**config.mk**
```make
export PLATFORM = asap7
export DESIGN_NAME = uart_rx_frame
export DESIGN_NICKNAME = d
export VERILOG_FILES = /design/src/rtl/uart_rx_pkg.sv /design/src/rtl/uart_rx_sampler.sv /design/src/rtl/uart_rx_frame.sv
export SDC_FILE = /design/constraint.sdc
export NUM_CORES = 1
export LEC_CHECK = 0
export BUFFER_PORTS_ARGS = -buffer_cell BUFx4_ASAP7_75t_R
export CAP_MARGIN = 30
export CORE_ASPECT_RATIO = 0.5
export CORE_UTILIZATION = 30
export CORNER = BC
export CTS_BUF_LIST = BUFx8_ASAP7_75t_R
export DETAILED_ROUTE_END_ITERATION = 8
export HOLD_SLACK_MARGIN = 5.0
export PLACE_DENSITY = 0.48
export SLEW_MARGIN = 5
export SYNTH_ARGS = -nofsm -noshare
export SYNTH_HDL_FRONTEND = slang
export SYNTH_SLANG_ARGS = --single-unit
```
**constraint.sdc**
```tcl
# times in ps, capacitances in fF
create_clock -name CLK -period 360 [get_ports CLK]
set_input_delay 72 -clock CLK [delete_from_list [all_inputs] [get_ports CLK]]
set_output_delay 72 -clock CLK [all_outputs]
set_load 0.5 [all_outputs]
```
**src/rtl/uart_rx_pkg.sv**
```systemverilog
// Shared constants for the oversampling UART receiver: FSM encoding, parity
// selection and the prescale floor.
package uart_rx_pkg;

    localparam logic [2:0] IDLE   = 3'd0;
    localparam logic [2:0] START  = 3'd1;
    localparam logic [2:0] DATA   = 3'd2;
    localparam logic [2:0] PARITY = 3'd3;
    localparam logic [2:0] STOP   = 3'd4;

    localparam logic PAR_EVEN = 1'b0;
    localparam logic PAR_ODD  = 1'b1;

    localparam int unsigned MIN_PRESCALE = 8;

endpackage

```
**src/rtl/uart_rx_sampler.sv**
```systemverilog
// Per-bit edge counter with a 3-sample window around mid-bit and a 2-of-3 majority vote.
module uart_rx_sampler #(
    parameter int unsigned PRESC_W = 6
) (
    input  logic               CLK,
    input  logic               RST,
    input  logic               run,
    input  logic               restart,
    input  logic [PRESC_W-1:0] prescale,
    input  logic               rx_in,
    output logic               edge_last,
    output logic               sampled_bit
);

    logic [PRESC_W-1:0] edge_q;
    logic [PRESC_W-1:0] half;
    logic [PRESC_W-1:0] last;
    logic [2:0]         samp_q;
    logic               in_window;

    assign half = prescale >> 1;
    assign last = prescale - PRESC_W'(1);

    assign in_window = run && ((edge_q == half - PRESC_W'(2)) ||
                               (edge_q == half - PRESC_W'(1)) ||
                               (edge_q == half));

    assign edge_last   = run && (edge_q == last);
    assign sampled_bit = (samp_q[0] & samp_q[1]) | (samp_q[0] & samp_q[2]) |
                         (samp_q[1] & samp_q[2]);

    always_ff @(posedge CLK) begin
        if (!RST) begin
            edge_q <= '0;
            samp_q <= '0;
        end else begin
            // The detect cycle is edge 0 of the start bit, so counting resumes at 1.
            if (restart) begin
                edge_q <= PRESC_W'(1);
            end else if (run && (edge_q != last)) begin
                edge_q <= edge_q + PRESC_W'(1);
            end else begin
                edge_q <= '0;
            end
            if (in_window) begin
                samp_q <= {samp_q[1:0], rx_in};
            end
        end
    end

endmodule

```
**src/rtl/uart_rx_frame.sv**
```systemverilog
// Oversampling UART receiver: start detection, frame FSM, parity/stop checking and
// registered result pulses.
module uart_rx_frame
    import uart_rx_pkg::*;
#(
    parameter int unsigned WIDTH   = 8,
    parameter int unsigned PRESC_W = 6
) (
    input  logic               CLK,
    input  logic               RST,
    input  logic               RX_IN,
    input  logic               PAR_EN,
    input  logic               PAR_TYP,
    input  logic [PRESC_W-1:0] Prescale,
    output logic [WIDTH-1:0]   P_DATA,
    output logic               DATA_VLD,
    output logic               PAR_ERR,
    output logic               STP_ERR
);

    localparam int unsigned CNT_W = (WIDTH > 1) ? $clog2(WIDTH) : 1;

    logic [2:0]         state_q, state_d;
    logic [CNT_W-1:0]   bit_cnt_q, bit_cnt_d;
    logic [WIDTH-1:0]   word_q, word_d;
    logic [WIDTH-1:0]   p_data_q, p_data_d;
    logic [PRESC_W-1:0] presc_q, presc_d;
    logic               par_en_q, par_en_d;
    logic               par_typ_q, par_typ_d;
    logic               par_fail_q, par_fail_d;
    logic               vld_q, vld_d;
    logic               perr_q, perr_d;
    logic               serr_q, serr_d;
    logic               rx_prev_q;

    logic               detect;
    logic               edge_last;
    logic               sampled_bit;
    logic [PRESC_W-1:0] presc_eff;

    assign detect = (state_q == IDLE) && !RX_IN && rx_prev_q;

    // Clamp to the supported range: at least MIN_PRESCALE and always even.
    assign presc_eff = (Prescale < PRESC_W'(MIN_PRESCALE)) ? PRESC_W'(MIN_PRESCALE)
                                                           : {Prescale[PRESC_W-1:1], 1'b0};

    uart_rx_sampler #(
        .PRESC_W (PRESC_W)
    ) u_sampler (
        .CLK         (CLK),
        .RST         (RST),
        .run         (state_q != IDLE),
        .restart     (detect),
        .prescale    (presc_q),
        .rx_in       (RX_IN),
        .edge_last   (edge_last),
        .sampled_bit (sampled_bit)
    );

    always_comb begin
        state_d    = state_q;
        bit_cnt_d  = bit_cnt_q;
        word_d     = word_q;
        p_data_d   = p_data_q;
        presc_d    = presc_q;
        par_en_d   = par_en_q;
        par_typ_d  = par_typ_q;
        par_fail_d = par_fail_q;
        vld_d      = 1'b0;
        perr_d     = 1'b0;
        serr_d     = 1'b0;

        case (state_q)
            IDLE: begin
                if (detect) begin
                    state_d    = START;
                    bit_cnt_d  = '0;
                    par_fail_d = 1'b0;
                    presc_d    = presc_eff;
                    par_en_d   = PAR_EN;
                    par_typ_d  = PAR_TYP;
                end
            end
            START: begin
                if (edge_last) begin
                    state_d = sampled_bit ? IDLE : DATA;
                end
            end
            DATA: begin
                if (edge_last) begin
                    word_d[bit_cnt_q] = sampled_bit;
                    if (bit_cnt_q == CNT_W'(WIDTH - 1)) begin
                        bit_cnt_d = '0;
                        state_d   = par_en_q ? PARITY : STOP;
                    end else begin
                        bit_cnt_d = bit_cnt_q + CNT_W'(1);
                    end
                end
            end
            PARITY: begin
                if (edge_last) begin
                    par_fail_d = sampled_bit != ((^word_q) ^ (par_typ_q == PAR_ODD));
                    state_d    = STOP;
                end
            end
            STOP: begin
                if (edge_last) begin
                    state_d = IDLE;
                    serr_d  = !sampled_bit;
                    perr_d  = par_fail_q;
                    if (sampled_bit && !par_fail_q) begin
                        p_data_d = word_q;
                        vld_d    = 1'b1;
                    end
                end
            end
            default: state_d = IDLE;
        endcase
    end

    always_ff @(posedge CLK) begin
        if (!RST) begin
            state_q    <= IDLE;
            bit_cnt_q  <= '0;
            word_q     <= '0;
            p_data_q   <= '0;
            presc_q    <= PRESC_W'(MIN_PRESCALE);
            par_en_q   <= 1'b0;
            par_typ_q  <= PAR_EVEN;
            par_fail_q <= 1'b0;
            vld_q      <= 1'b0;
            perr_q     <= 1'b0;
            serr_q     <= 1'b0;
            rx_prev_q  <= 1'b1;
        end else begin
            state_q    <= state_d;
            bit_cnt_q  <= bit_cnt_d;
            word_q     <= word_d;
            p_data_q   <= p_data_d;
            presc_q    <= presc_d;
            par_en_q   <= par_en_d;
            par_typ_q  <= par_typ_d;
            par_fail_q <= par_fail_d;
            vld_q      <= vld_d;
            perr_q     <= perr_d;
            serr_q     <= serr_d;
            rx_prev_q  <= RX_IN;
        end
    end

    assign P_DATA   = p_data_q;
    assign DATA_VLD = vld_q;
    assign PAR_ERR  = perr_q;
    assign STP_ERR  = serr_q;

endmodule

```
==> results of run 1 <==
## registers in the layout (all words and copies together), names as in the netlist, 3 cells and up
| signal | flops |
|---|---|
| P_DATA | 8 |
| bit_cnt_q | 3 |
| presc_q | 5 |
| state_q | 3 |
| u_sampler.edge_q | 6 |
| u_sampler.samp_q | 3 |
| word_q | 8 |
## worst max path at each step
stage	startpoint	end	slack (ps)	depth (start not counted)
finish	presc_q[2]	P_DATA[5]	77	6
global route	presc_q[2]	P_DATA[5]	67	6
CTS	presc_q[2]	P_DATA[5]	77	6
detailed placement	presc_q[2]	P_DATA[5]	72	6
global placement	presc_q[2]	P_DATA[4]	76	6
floorplan	presc_q[2]	P_DATA[5]	129	8
## cell families (layout without fill, tap and decap cells)
| logic type | Yosys count | count (layout) | synth area share |
|---|---|---|---|
| XOR/XNOR | 25 | 25 | 0.1083 |
| flip-flops | 43 | 43 | 0.3363 |
| AO/OA/AOI/OAI | 65 | 65 | 0.2112 |
| AND/OR/NAND/NOR | 107 | 107 | 0.2616 |
| buffers and inverters | 50 | 62 | 0.08252 |
## power groups by stage
stage | sequential [mW] | combinational (mW) | clock (mW)
after global placement | 0.236 | 0.187 | 0
after detailed placement | 0.236 | 0.189 | 0
after CTS | 0.230 | 0.190 | 0.139
final | 0.230 | 0.190 | 0.136
after floorplan | 0.226 | 0.181 | 0
after global routing | 0.232 | 0.198 | 0.144
## per-stage QoR
step	power, mW	util	worst slack [ps]	area (um2)	instances
after floorplan	0.4070	-	129.0	37.28	290
after global placement	0.4238	0.3315	76.14	39.38	350
after detailed placement	0.4253	0.3315	72.01	39.38	350
after CTS	0.5590	0.3408	76.63	40.49	358
after global routing	0.5739	0.3408	67.31	40.49	358
final	0.5563	0.3408	76.88	40.49	358
## Yosys cell counts, types with 2 or more instances
cell,instances,area [um2]
DFFHQNx1,43,12.54
NAND2x1,35,3.062
INVx1,33,1.443
OA211x2,22,2.566
XNOR2x2,18,2.887
AND3x1,17,1.487
AND2x2,11,0.9623
NOR2x1,11,0.9623
OR3x1,11,0.9623
AO21x1,10,0.8748
BUFx2,10,0.7290
OA21x2,8,0.8165
OR4x1,6,0.6124
AOI21x1,5,0.5832
OR2x2,5,0.4374
XOR2x2,5,0.8019
AND4x1,4,0.4082
AO32x1,4,0.4666
OAI21x1,4,0.4666
AND5x1,3,0.3499
AOI221x1,3,0.6124
OR5x1,3,0.3499
BUFx3,2,0.1750
BUFx6f,2,0.2916
OA31x2,2,0.4374
## routing by layer
layer,track usage,up-vias
M1,-,1016
M2,0.1132,1351
M3,0.08896,94
M4,0.01624,17
M5,0.01351,0
M6,0,0
M7,0,-
## area by class of cell
cell class	instances	area (um2)	share of cell area
clock buffers	5	0.8748	0.02161
clock inverters	3	0.2333	0.005762
inverters	34	1.502	0.03709
multi-input cells	197	21.67	0.5351
flip-flops and latches	43	12.54	0.3097
well taps	56	1.633	0.04033
repair buffers	20	2.041	0.05041
## layout by cell type (no fill, tap or decap), types with 2 or more instances in the layout
| cell | instances |
|---|---|
| DFFHQNx1 | 43 |
| NAND2x1 | 35 |
| INVx1 | 33 |
| OA211x2 | 22 |
| BUFx4 | 20 |
| XNOR2x2 | 18 |
| AND3x1 | 17 |
| AND2x2 | 11 |
| NOR2x1 | 11 |
| OR3x1 | 11 |
| AO21x1 | 10 |
| OA21x2 | 8 |
| OR4x1 | 6 |
| XOR2x2 | 5 |
| AOI21x1 | 5 |
| OR2x2 | 5 |
| BUFx8 | 5 |
| AND4x1 | 4 |
| AO32x1 | 4 |
| OAI21x1 | 4 |
| OR5x1 | 3 |
| AND5x1 | 3 |
| AOI221x1 | 3 |
| INVx2 | 2 |
| OA31x2 | 2 |
| INVx4 | 2 |
==> metrics.cfg, run 1 <==
[floorplan]
x_dimension_of_the_die_um=17.77
die-area_um2=175.6
io-pin-count=22
dieHeight_um=9.883
initial_core_util=0.3138
core.rowCount=28
fp.coreArea_um2=118.8

[synth]
postSynthCellCount=290
yosysSeqAreaShare=0.3363
yosysWarnings=1
postSynthNetCount=301
netlist-cell-type-count=38
synthesis.area_um2=37.28
async_reset_ff_frac=0
yosys_register_bits=43
syn_area_per_cell_um2=0.1286
synth_ff_type=DFFHQNx1

[finish]
area_growth_syn_to_layout_pct=8.604
n_antenna_cell=0
num-nets-final=312
fillerInstances=575
final_layout_size_suffix_gt1_frac=0.3411

[placement]
dp.final_hpwl_um=494.7
gpl.final_weighted_congestion=0.5234
place.port_buffers=20

[global_routing]
grt_start_max_net_pins=37
first_global_vias=2313
residual_overflow_from_global_routing=0
grt_pass1_wl_um=1090
globalRouteTotalUtil=0.04766

[setup_path]
timing.rr.end=P_DATA[5]
timing.critical_path.slowest_cell_delay_ps=77
crit_path_start_kind=flop
critical_path.max_fanout=16
reg2regPathDepth=6
crit_chain=AND3x1 > XNOR2x2 > AO21x2 > OR4x1 > NAND2x1 > OA211x2
r2r_slack_ps=77
worst_reg2reg_path_startpoint=presc_q[2]
cp-end-kind=flop
worst_ep_arrival_time_ps=313
worstPathBufferInverterCount=0
timing.critical_path.slowest_stage_cell=DFFHQNx1
cp_top_family=simple AND/OR/NAND/NOR gates
worst_ep_required_time_ps=390
critical_path_class=flop to flop

[routing]
route.m4.wl_um=39
post-route-drc-count=0
drt-wirelength-per-cell_um=1.872
ant_nets=0
route.m3.wl_um=304
drtIter0Drc=82
m2_length_um=310
detail_route.first_pass.iterations=2
top_layer=M5
vias_per_cell=6.922
postRouteWirelength_um=670
dr_total_vias=2478

[power_and_ir_drop]
power_frac_seq=0.414
internal_power_mw=0.3639
max-vdd-ir-drop_uv=2781
clock_power_share=0.245
power_density_over_the_cells_nw_per_um2=13740
p_comb_frac=0.341
power.switching_mw=0.1924
switching_share=0.3458
leakagePower_nw=26.57

[sta]
timing.final.hold_violations=0
rsz_0062_raised_after_global_routing=no
setup_failing_eps_final=0
min_period_over_period=0.7864
hold_ws_ps=43.96
tightestPinTransition_ps=97.88
finClkSkew_ps=2.129
relSlewSlack=0.6941
clock.fmax_mhz=3532
maxSlewViolCount=0
setup_tns_ps=0
final_period_minus_worst_setup_slack_ps=283.1

[clocking]
postCtsResizedCells=0
ctsHoldBuffers=0
root_buffer=BUFx8
clk-insertion-delay-late_ps=38
cts.clk_slew.worst_paths_ps=14
post-cts-setup-buffer-count=0
cts_tree=built
maximum_clock_insertion_buffer_count=2
htree_levels=2
cts_inserted_buffers=5
clkSinkCount=43

[hold_path]
worstHoldEndpoint=DATA_VLD
holdPathStages=1
hp-class=flop to flop
hold_path_startpoint=par_fail_q

[outcome]
run_status=completed

[flow_run]
max_cap_viol_count=0

Note: power is estimated with default switching activity, not from simulation.
==> inputs of run 2 (changes only) <==
clock period = 267 ps   (was 360 ps; I/O delays follow)
==> metrics.cfg, run 2 (synthesis results as in run 1) <==
[routing]
post-route-drc-count=0  ; unchanged
m2_length_um=298  ; -3.9%
route.m3.wl_um=312  ; +2.6%
dr_total_vias=2513  ; +1.4%
postRouteWirelength_um=664  ; -0.90%
drt-wirelength-per-cell_um=1.839  ; -1.7%
vias_per_cell=6.961  ; +0.57%
route.m4.wl_um=40  ; +2.6%
detail_route.first_pass.iterations=3  ; +1
ant_nets=0  ; unchanged
drtIter0Drc=102  ; +24%

[power_and_ir_drop]
p_comb_frac=0.348  ; +0.007
leakagePower_nw=26.89  ; +1.2%
clock_power_share=0.240  ; -0.005
power.switching_mw=0.2566  ; +33%
internal_power_mw=0.4909  ; +35%
max-vdd-ir-drop_uv=3240  ; +16%
switching_share=0.3433  ; -0.002538
power_frac_seq=0.411  ; -0.003
power_density_over_the_cells_nw_per_um2=18360  ; +34%

[sta]
maxSlewViolCount=0  ; unchanged
setup_failing_eps_final=0  ; unchanged
setup_tns_ps=0  ; unchanged
clock.fmax_mhz=4136  ; +17%
rsz_0062_raised_after_global_routing=no
tightestPinTransition_ps=73.14  ; -24.73 ps
min_period_over_period=0.9056  ; +0.1192
finClkSkew_ps=2.345  ; +0.2164 ps
final_period_minus_worst_setup_slack_ps=241.8  ; -41.31 ps
relSlewSlack=0.7714  ; +0.07730
postLayoutSetupSlackWorst_ps=25.20  ; -51.69 ps
timing.final.hold_violations=0  ; unchanged

[flow_run]
max_cap_viol_count=0  ; unchanged

[clocking]
root_buffer=BUFx8
cts_inserted_buffers=5  ; unchanged
clk-insertion-delay-late_ps=38  ; about the same
maximum_clock_insertion_buffer_count=2  ; unchanged
post-cts-setup-buffer-count=0  ; unchanged
ctsHoldBuffers=0  ; unchanged
postCtsResizedCells=0  ; unchanged
htree_levels=2  ; unchanged
clkSinkCount=43  ; unchanged
cts.clk_slew.worst_paths_ps=13  ; about the same
cts_tree=built

[placement]
gpl.final_weighted_congestion=0.5183  ; -0.97%
number_of_instances_in_the_placed_design=353  ; +0.86%
dp.final_hpwl_um=493  ; -0.34%
place_area_um2=39.64  ; +0.67%
pre_cts_ws_ps=24.29  ; -47.73 ps
place.port_buffers=20  ; unchanged

[setup_path]
cp-end-kind=flop
critical_path_class=flop to flop
worst_ep_required_time_ps=292  ; -98 ps
worst_ep_arrival_time_ps=267  ; -46 ps
critical_path.max_fanout=9  ; -7
crit_path_start_kind=flop

[floorplan]
io-pin-count=22  ; unchanged
core.rowCount=28  ; unchanged
dieHeight_um=9.883  ; unchanged
die-area_um2=175.6  ; unchanged
fp.coreArea_um2=118.8  ; unchanged
initial_core_util=0.3138  ; unchanged
x_dimension_of_the_die_um=17.77  ; unchanged

[outcome]
run_status=completed

[finish]
area_growth_syn_to_layout_pct=9.191
layoutNonFillerInstCount=361  ; +0.84%
final_non_filler_cell_area_um2=40.71  ; +0.54%
num-nets-final=315  ; +0.96%
final_layout_size_suffix_gt1_frac=0.3443  ; +0.003203
fillerInstances=584  ; +1.6%
n_antenna_cell=0  ; unchanged
post-route-util=0.3427  ; +0.001841
layout.cells.most_common=DFFHQNx1
layout.cells.most_common_list=DFFHQNx1 (43), NAND2x1 (35), INVx1 (34), OA211x2 (22), BUFx4 (20)

[global_routing]
first_global_vias=2331  ; +0.78%
residual_overflow_from_global_routing=0  ; unchanged
grt_pass1_wl_um=1089  ; about the same
grt_start_max_net_pins=37  ; unchanged
globalRouteTotalUtil=0.04738  ; -0.0002808

[hold_path]
hp-class=input port to flop

run 2: changes by cell type in the layout (fill, tap and decap cells not counted), sizes merged:
cell,delta
BUF,+3
run 2: path summary, 6_finish.rpt:
check / startpoint / to / slack [ps] / depth (start not counted)
worst min register to register: par_fail_q / DATA_VLD / 46 / 1
worst max register to register: presc_q[2] / u_sampler.samp_q[0] / 25 / 7
worst min-delay path: Prescale[1] / presc_q[1] / 34 / 2
worst max-delay path: presc_q[2] / u_sampler.samp_q[0] / 25 / 7
run 2: per-layer routing:
metal,part of all wire,GRT usage
M7,0,0
M6,0,0
M5,0.020,0.01233
M4,0.060,0.01711
M3,0.47,0.08878
M2,0.45,0.1122
run 2: cell type report:
class	instances	area, um2	area share
clock buffers	5	0.8748	0.02149
clock inverters	3	0.1895	0.004656
inverters	34	1.502	0.03689
multi-input cells	197	21.67	0.5322
flip-flops and latches	43	12.54	0.3080
well taps	56	1.633	0.04011
repair buffers	23	2.304	0.05659
run 2: power groups by stage:
stage / registers [mW] / logic [mW] / clock network (mW)
final: 0.308 / 0.260 / 0.180
after global routing: 0.309 / 0.271 / 0.190
after CTS: 0.308 / 0.260 / 0.183
after detailed placement: 0.316 / 0.259 / 0
after global placement: 0.316 / 0.258 / 0
after floorplan: 0.304 / 0.245 / 0
run 2: through the flow:
step / power, mW / hold WS, ps
floorplan: 0.5488 / 43.25
global placement: 0.5734 / 45.08
CTS: 0.7504 / 32.83
detailed placement: 0.5751 / 45.69
global route: 0.7707 / 33.30
finish: 0.7476 / 34.24
run 2: critical path: stages (launching register included):
cell      delay, ps
DFFHQNx1         57
BUFx3            27
AND4x1           25
XNOR2x2          25
OR4x1            30
AO221x1          27
AO21x1           24
AOI221x1         13
